--- src/rtl/airi5c_fpu_result_buffer.sv ---
// FPU result buffer: captures single-cycle sub-unit result pulses into a FIFO for writeback.
// Latency 1 cycle from empty (0 with AIRI5C_FPU_RESULT_BYPASS_EN defined); strictly in order.
// Holds results while out_ack is low; drops and flags err_overflow when full with no pop.
module airi5c_fpu_result_buffer #(
    parameter int N_UNITS = 4,
    parameter int DEPTH   = 2
) (
    input  logic                   clk,
    input  logic                   reset,
    input  logic                   kill,
    input  logic [N_UNITS-1:0]     unit_ready,
    input  logic [32*N_UNITS-1:0]  unit_result,
    input  logic [5*N_UNITS-1:0]   unit_flags,
    output logic                   out_valid,
    output logic [31:0]            out_data,
    output logic [4:0]             out_flags,
    input  logic                   out_ack,
    output logic                   full,
    output logic                   busy,
    output logic                   err_overflow,
    output logic                   err_collision
);

    localparam int AW = (DEPTH > 1) ? $clog2(DEPTH) : 1;

    logic [AW-1:0] wr_ptr;
    logic [AW-1:0] rd_ptr;
    logic [AW:0]   count;
    logic [31:0]   data_mem  [DEPTH];
    logic [4:0]    flags_mem [DEPTH];

    logic          push;
    logic          pop;
    logic          wr_en;
    logic          collision;
    logic          stored_valid;
    logic          bypass_vld;
    logic          bypass_take;
    logic [31:0]   sel_result;
    logic [4:0]    sel_flags;

    // Scan downward so the lowest set index wins.
    always_comb begin
        sel_result = '0;
        sel_flags  = '0;
        for (int i = N_UNITS - 1; i >= 0; i--) begin
            if (unit_ready[i]) begin
                sel_result = unit_result[32*i +: 32];
                sel_flags  = unit_flags[5*i +: 5];
            end
        end
    end

    assign push         = |unit_ready;
    assign collision    = |(unit_ready & (unit_ready - 1'b1));
    assign stored_valid = (count != '0);
    assign full         = (count == (AW+1)'(DEPTH));
    assign busy         = stored_valid;

`ifdef AIRI5C_FPU_RESULT_BYPASS_EN
    assign bypass_vld  = ~stored_valid & push & ~kill;
    assign bypass_take = bypass_vld & out_ack;
`else
    assign bypass_vld  = 1'b0;
    assign bypass_take = 1'b0;
`endif

    assign out_valid = stored_valid | bypass_vld;
    assign pop       = stored_valid & out_ack;
    // A pop in the same cycle frees the slot, so a push into a full FIFO is still legal then.
    assign wr_en     = push & ~bypass_take & (~full | pop) & ~kill;

    always_comb begin
        out_data  = '0;
        out_flags = '0;
        if (stored_valid) begin
            out_data  = data_mem[rd_ptr];
            out_flags = flags_mem[rd_ptr];
        end else if (bypass_vld) begin
            out_data  = sel_result;
            out_flags = sel_flags;
        end
    end

    always_ff @(posedge clk) begin
        if (wr_en) begin
            data_mem[wr_ptr]  <= sel_result;
            flags_mem[wr_ptr] <= sel_flags;
        end
    end

    always_ff @(posedge clk or posedge reset) begin
        if (reset) begin
            wr_ptr        <= '0;
            rd_ptr        <= '0;
            count         <= '0;
            err_overflow  <= 1'b0;
            err_collision <= 1'b0;
        end else if (kill) begin
            wr_ptr        <= '0;
            rd_ptr        <= '0;
            count         <= '0;
            err_overflow  <= 1'b0;
            err_collision <= 1'b0;
        end else begin
            if (collision) begin
                err_collision <= 1'b1;
            end
            if (push & full & ~pop) begin
                err_overflow <= 1'b1;
            end
            if (wr_en) begin
                wr_ptr <= wr_ptr + 1'b1;
            end
            if (pop) begin
                rd_ptr <= rd_ptr + 1'b1;
            end
            case ({wr_en, pop})
                2'b10:   count <= count + 1'b1;
                2'b01:   count <= count - 1'b1;
                default: count <= count;
            endcase
        end
    end

endmodule

--- config.mk ---
export PLATFORM = ihp-sg13g2
export DESIGN_NAME = airi5c_fpu_result_buffer
export DESIGN_NICKNAME = d
export VERILOG_FILES = /design/src/rtl/airi5c_fpu_result_buffer.sv
export SDC_FILE = /design/constraint.sdc
export NUM_CORES = 1
export LEC_CHECK = 0
export ABC_CLOCK_PERIOD_IN_PS = 3300
export BUFFER_PORTS_ARGS = -buffer_cell sg13g2_buf_4
export CAP_MARGIN = 20
export CORE_MARGIN = 22
export CORE_UTILIZATION = 56
export DETAILED_ROUTE_END_ITERATION = 10
export PLACE_DENSITY_LB_ADDON = 0.2
export REMOVE_ABC_BUFFERS = 1
export SLEW_MARGIN = 20
export SYNTH_ARGS = -nofsm -noshare
export SYNTH_HDL_FRONTEND = slang
export SYNTH_SLANG_ARGS = --single-unit
--- constraint.sdc ---
create_clock -name clk -period 3.3 [get_ports clk]
set_input_delay 0.66 -clock clk [delete_from_list [all_inputs] [get_ports clk]]
set_output_delay 0.66 -clock clk [all_outputs]
set_load 0.02 [all_outputs]
== Word level (Yosys, flattened, before mapping) ==
Memories as Yosys holds them, arrays and structs flattened.
Index checks and enable logic that the tools add are counted.
Widths: inputs -> output; s select.

* Add/sub/neg operators: 5
* Eq/ne operators: 3
* Mux-type cells: 22
* Bitwise gates (word level): 10
* Reductions and logical operators: 8

{| class="wikitable"
|+ Operator list
! cell !! number
|-
| $mux 32 || 5
|-
| $mux 5 || 5
|-
| $mux 1 || 10
|-
| $reduce_bool 2->1 || 5
|-
| $reduce_or 4->1 || 2
|-
| $and 1x1->1 || 5
|-
| $and 4x4->4 || 1
|-
| $eq 2x2->1 const B || 2
|-
| $pmux 2 s2 || 1
|-
| $sub 4x1->4 const B || 1
|-
| $not 1->1 || 3
|-
| $reduce_bool 3->1 || 1
|-
| $add 1x1->1 const B || 2
|-
| $add 2x1->2 const B || 1
|-
| $eq 2x1->1 const B || 1
|-
| $mux 2 || 1
|-
| $sub 2x1->2 const B || 1
|-
| $or 1x1->1 || 1
|}

* Flip-flop bits (word level): 6
* Memory bits (writable): 74
* Input port bits: 156
* Output and inout port bits: 42
* Word-level logic and storage cells: 55
* Memories: 2

{| class="wikitable"
|+ Memories
! name !! words !! bits a word !! read ports !! clocked after Yosys merged registers in !! write ports !! line !! source
|-
| data_mem || 2 || 32 || 1 || 0 || 1 || 29 || <nowiki>logic [31:0] data_mem [DEPTH];</nowiki>
|-
| flags_mem || 2 || 5 || 1 || 0 || 1 || 30 || <nowiki>logic [4:0] flags_mem [DEPTH];</nowiki>
|}

== Longest topological paths before layout ==
Gate-level depths: netlist (run 1).

* Depth after elaboration: 8
* Mapped depth: 8
* Depth with buffers taken out: 4

== Least setup slack after synthesis (run 1) ==
No wires, ideal clock.

* Kind: register to output
* From: register count[1]
* To: output out_valid
* Data arrival time: 0.914 ns
* Required time: 2.640 ns
* Setup slack: 1.726 ns
* Stages on the path, launching flop included: 7
* Path buffers: 4
* Path through: dfrbpq_1 > buf_2 > nor2_1 > buf_1 > buf_1 > inv_1 > buf_1

* Word-level cells in the longest chain between the ends: 1

{| class="wikitable"
|+ Ends and longest elaborated chain
! item !! line !! source
|-
| start: declaration || 28 || <nowiki>logic [AW:0] count;</nowiki>
|-
| start signal: assignment || 119 || <nowiki>2'b10: count <= count + 1'b1;</nowiki>
|-
| start signal: assignment || 120 || <nowiki>2'b01: count <= count - 1'b1;</nowiki>
|-
| start signal: assignment || 121 || <nowiki>default: count <= count;</nowiki>
|-
| $reduce_bool 2->1 || 56 || <nowiki>assign stored_valid = (count != '0);</nowiki>
|-
| end: declaration || 14 || <nowiki>output logic out_valid,</nowiki>
|}

No other way between the ends.

== Worst setup path in the final report (run 1) ==
* From: register rd_ptr
* To: output out_flags[1]

* Word-level cells in the longest chain between the ends: 2

{| class="wikitable"
|+ Ends and longest elaborated chain
! item !! line !! source
|-
| start: declaration || 27 || <nowiki>logic [AW-1:0] rd_ptr;</nowiki>
|-
| start signal: assignment || 116 || <nowiki>rd_ptr <= rd_ptr + 1'b1;</nowiki>
|-
| $mem_v2 2x5 || -- ||
|-
| $mux 5 || 76 || <nowiki>if (stored_valid) begin</nowiki>
|-
| end: declaration || 16 || <nowiki>output logic [4:0] out_flags,</nowiki>
|}

No other way between the ends.

==> metrics.txt, run 1 <==
run status=complete, but fails checks; failing checks=max-fanout violations; initial core utilization=58.0%; Tcrit/Tclk final=between 70 and 80%; DRT Pass-1 Iters=4; hold_ws=just under 300 ps; GP Congestion=~0.56; fmax=between 400 and 500 MHz; RSZ-0062 raised after global routing=false; Tot GR Track Use=11.1%; # Post-CTS Setup Buffers=0; fin worst setup slack=~910 ps; Final Max Slew Viols=0; peak supply drop=approximately 14 mV; drt via density=5.68; Worst Path Buf+Inv=5; terminus of the critical flop-to-flop path=data_mem[1][3]; Max-Cap Viols=0; Top cell by count, worst path=buf_1; non-filler cells, final=slightly above 900; minimum clock period=2390 ps; CP required=2640 ps; critical path class=reg2out; DR WL Metal4=942 um; Worst setup SP type=register; CP arrival=between 1500 and 2000 ps; ANT nets after route=0; synthesized area=about 9000 um2; # fillers=between 600 and 700; Setup violations, final=0; hold depth=2; chip height=173 um; R2R depth=7; share of post-route cells with drive strength above 1=23.8%; I/O Buffers=197; # rows=33; cell area power density=between 200 and 250 nW/um2; CTS tree=done; Reg area=between 3000 and 4000 um2; skew final=between 4 and 5 ps; detailed-placement wirelength estimate=approximately 20000 um; TNS Setup=0 ps; total detailed-routing wirelength=24200 um; vias in the first global route=roughly 5300; post-cts sizing count=0; Synth warnings=1; die area=29800 um2; clk sinks=80; DRC=0; Clock Tree Buf Depth=2; worst-margin pin slew=between 300 and 400 ps; Top Ports=198; clock insertion delay at the later pin of the skew report=approximately 330 ps; FF+latch count, synth=80; Layout area overhead=37.7%; # diodes=0; first-pass GRT wire length=~37000 um; Hold Crit Start=flags_mem[0][3]; TritonCTS Buffers=17; Rel. slew slack=85.5%; Post-synth top flop=dfrbpq_1; Tap Count=0; Pleak=0.308 uW; Hold Path Class=reg2reg; die width=between 150 and 200 um; number of distinct library cells after synthesis=26; sequential fraction of the synthesis area=42.3%; DRT Metal2 WL=13800 um; CP cell instances=buf_1 > buf_1 > buf_1 > buf_1 > nand2_1 > a21oi_1 > buf_4; Worst Hold End=flags_mem[0][3]; H-Tree Depth=4; Multi-input gate area=~4500 um2; max layer used=Metal4; Critical Path Slowest Stage Cell=dfrbpq_1; antenna violations before repair=0; pin count of the biggest net entering global routing=17; Clock Tree Root=buf_4; synthesized instance count=roughly 620; pins over their fanout limit=1; Detail Route Metal3 WL=9440 um; critical path fanouts, max=8; drt wl/cell=between 20 and 30 um; routed vias=roughly 5200; Mean Syn Cell Area=14.8 um2; Crit path largest cell delay=between 200 and 300 ps; Worst setup EP type=primary output; Post-Place Cells=~900; Core Area=around 16000 um2; Reg-to-Reg Start=count[0]; Place WS=~1300 ps; Iter 0 DRT Violations=between 300 and 400; final hold violation count=0; GRT overflow=0; r2r setup slk=between 1500 and 2000 ps; final net count=1079; delay-heaviest family, CP=buffers and inverters; hold buffers post-CTS=0; clock transition at the registers of the reported paths=approximately 30 ps
-- cell type report --
| cell class | count | area share [%] |
|---|---|---|
| Clock buffer | 17 | 3.07 |
| Sequential cell | 80 | 30.7 |
| Inverter | 6 | 0.256 |
| Multi-Input combinational cell | 478 | 35.4 |
| Tie cell | 74 | 4.21 |
| Timing Repair Buffer | 266 | 26.4 |
-- per-stage QoR --
step	total power [uW]	util (%)	area [um2]
final	2970	79.8	12800
after global routing	3090	79.8	12800
after CTS	2970	79.8	12800
after detailed placement	2360	77.4	12400
after global placement	2330	77.4	12400
after floorplan	2030	-	9000
-- placed cells by master (no fill, tap or decap) --
master and n:
or2_1 39, nand3_1 1, nor2_1 11, o21ai_1 112, nor2b_1 37, buf_2 1, tiehi 74, nand2_1 37
xnor2_1 2, a221oi_1 40, buf_4 198, buf_8 16, a21oi_1 39, nand2b_1 150, dfrbpq_1 80, inv_1 6
or2_2 2, a21o_2 1, nor4_1 2, and3_1 1, xor2_1 1, nor3_1 1, buf_1 68, a21o_1 1
nor4_2 1
-- registers in the layout, summed over array words and instances, names as in the netlist --
signal,cells
count,2
flags_mem,10
rd_ptr,1
err_collision,1
err_overflow,1
wr_ptr,1
data_mem,64
-- tightest hold or removal path, cell delays in order, from the launching register on --
cell and delay, ps:
dfrbpq_1 180, nand2b_1 40, o21ai_1 40
-- report_power, final --
group / switching, uW / internal, uW / total [uW]
Sequential: 83.3 / 1600 / 1690
Clock: 243 / 365 / 608
Combinational: 329 / 343 / 672
-- cell families after synthesis --
logic type             share of synthesized area (%)
other                                         0.0783
AND/OR/NAND/NOR                                 26.9
XOR/XNOR                                       0.470
flip-flops                                      42.3
buffers and inverters                           8.89
AO/OA/AOI/OAI                                   21.3
-- routing by layer --
metal	up-vias	global-route usage, %
Metal4	0	0.125
Metal2	2346	30.7
Metal5	-	0
Metal3	184	15.5
Metal1	2700	-
-- worst max path at each step --
| stage | end | depth (start not counted) | startpoint | slack (ps) |
|---|---|---|---|---|
| final | out_flags[1] | 7 | rd_ptr | 910 |
| after global routing | out_flags[1] | 7 | rd_ptr | 780 |
| after CTS | out_flags[1] | 7 | rd_ptr | 910 |
| after detailed placement | flags_mem[1][1] | 8 | unit_ready[3] | 1250 |
| after global placement | data_mem[1][30] | 8 | unit_ready[3] | 1300 |
| after floorplan | busy | 2 | count[0] | 1300 |
-- cell usage after synthesis, types with 2 or more instances --
cell / n / area share [%]
o21ai_1: 112 / 11
nor2_1: 11 / 0.86
buf_16: 8 / 3.9
nor2b_1: 37 / 3.6
dfrbpq_1: 80 / 42
xnor2_1: 2 / 0.31
or2_2: 2 / 0.23
nand2_1: 37 / 2.9
buf_2: 19 / 1.9
nand2b_1: 150 / 15
or2_1: 39 / 3.8
nor4_1: 2 / 0.23
inv_1: 6 / 0.35
a221oi_1: 40 / 6.3
a21oi_1: 39 / 3.8
buf_1: 30 / 2.3
Power figures use the tool's default switching activity.
==> run 2: changes to the inputs <==
ABC_CLOCK_PERIOD_IN_PS = 2100   (was 3300)
CORE_UTILIZATION = 47   (was 56)
clock period = 2.1 ns   (was 3.3 ns; I/O delays follow)
==> run 2 against run 1 <==
  * The run still ends with max-fanout violations unresolved
  * Critical path depth down 2
  * Largest cell class unchanged
  * Worst setup slack worse by 530 ps
  * Hold slack got worse by 4.6 ps
==> metrics.txt, run 2 (synthesized netlist as in run 1, its figures left out) <==
TritonCTS Buffers=17; Worst Path Buf+Inv=3; initial core utilization=48.6%; pins over their fanout limit=1; first-pass GRT wire length=~37000 um; delay-heaviest family, CP=buffers and inverters; hold buffers post-CTS=0; final hold violation count=0; detailed-placement wirelength estimate=between 20000 and 25000 um; skew final=about 6 ps; Tap Count=0; DRT Pass-1 Iters=5; GRT overflow=0; failing checks=max-fanout violations; Reg with most FFs=data_mem; ANT nets after route=0; H-Tree Depth=4; fin worst setup slack=377 ps; max reg flops=64; routed vias=around 5200; Clock Tree Root=buf_8; worst-margin pin slew=between 300 and 400 ps; CTS tree=done; TNS Setup=0 ps; I/O Buffers=around 200; Detail Route Metal3 WL=9830 um; GP Congestion=roughly 0.57; fmax=580 MHz; drt via density=~5.6; Tcrit/Tclk final=a little over 80%; # diodes=0; Place WS=~300 ps; drt wl/cell=roughly 26 um; critical path class=reg2out; die width=184 um; Worst setup EP type=primary output; peak supply drop=5.42 mV; critical path fanouts, max=8; CP arrival=1300 ps; DRC=0; clock transition at the registers of the reported paths=roughly 30 ps; total detailed-routing wirelength=approximately 25000 um; Iter 0 DRT Violations=322; cell area power density=404 nW/um2; Top Ports=roughly 200; Tot GR Track Use=approximately a tenth; Crit path largest cell delay=approximately 240 ps; Setup violations, final=0; minimum clock period=around 1700 ps; Util after Layout=69.3%; Final Max Slew Viols=0; # Post-CTS Setup Buffers=0; commonest cells after routing, fill and taps aside=buf_4 (198), nand2b_1 (150), o21ai_1 (112); DRT Metal2 WL=approximately 14000 um; Largest regs=data_mem (64), flags_mem (10), count (2); Layout area overhead=42.7%; CP cell instances=nor2_1 > buf_2 > buf_2 > a21oi_1 > buf_4; Top cell by count, worst path=buf_2; Core Area=between 15000 and 20000 um2; Hold Path Class=reg2reg; chip height=about 180 um; DR WL Metal4=~700 um; most common cell after layout, fill and taps aside=buf_4; Pleak=between 0.4 and 0.5 uW; clk sinks=80; Clock Tree Buf Depth=2; share of post-route cells with drive strength above 1=24.2%; pin count of the biggest net entering global routing=17; RSZ-0062 raised after global routing=false; Worst setup SP type=register; final net count=between 1000 and 1500; post-cts sizing count=0; run status=complete, but fails checks; die area=roughly 34000 um2; Critical Path Slowest Stage Cell=nor2_1; Rel. slew slack=between 80% and 90%; # rows=36; CP required=between 1500 and 2000 ps; Max-Cap Viols=0; antenna violations before repair=0; clock insertion delay at the later pin of the skew report=~300 ps; vias in the first global route=about 5400
[run 2: per-layer routing]
metal   vias up  global-route usage (%)  part of all wire, %
Metal1     2726                       -                    -
Metal2     2349                    26.0                   57
Metal3      132                    13.8                   40
Metal4        0                   0.294                  2.8
Metal5        -                       0                    0
[run 2: final timing paths]
path / slack (ps) / depth (start not counted) / from / to
hold / removal: 290 / 2 / data_mem[1][18] / data_mem[1][18]
setup / recovery: 380 / 5 / count[1] / out_data[30]
max in group asynchronous: 1610 / 2 / reset / count[0]
min in group asynchronous: 470 / 2 / reset / err_overflow
setup reg to reg: 710 / 6 / count[1] / flags_mem[0][1]
hold reg to reg: 290 / 2 / data_mem[1][18] / data_mem[1][18]
[run 2: cell type report]
class	instances	area [um2]
Clock buffer	17	749
Timing Repair Buffer	276	3470
Fill cell	920	5850
Sequential cell	80	3920
Tie cell	74	537
Multi-Input combinational cell	478	4520
Inverter	6	32.7
[run 2: per-stage QoR]
step / cells / area, um2 / hold WS (ps) / total power (uW)
finish: 931 / 13200 / 288 / 5340
global route: 931 / 13200 / 275 / 5540
CTS: 931 / 13200 / 279 / 5370
detailed placement: 914 / 12500 / 281 / 3730
global placement: 914 / 12500 / 277 / 3680
floorplan: 638 / 9000 / 268 / 3200
[run 2: report_power, final]
group | switching, uW | internal, uW
clock network | 480 | 1140
logic | 519 | 549
registers | 128 | 2520
total | 1130 | 4210
[run 2: tightest hold or removal path: cells and delay by family (launching register included)]
| family | cells | cell delay, ps |
|---|---|---|
| AO/OA/AOI/OAI | 1 | 40 |
| flip-flops | 1 | 170 |
| AND/OR/NAND/NOR | 1 | 40 |
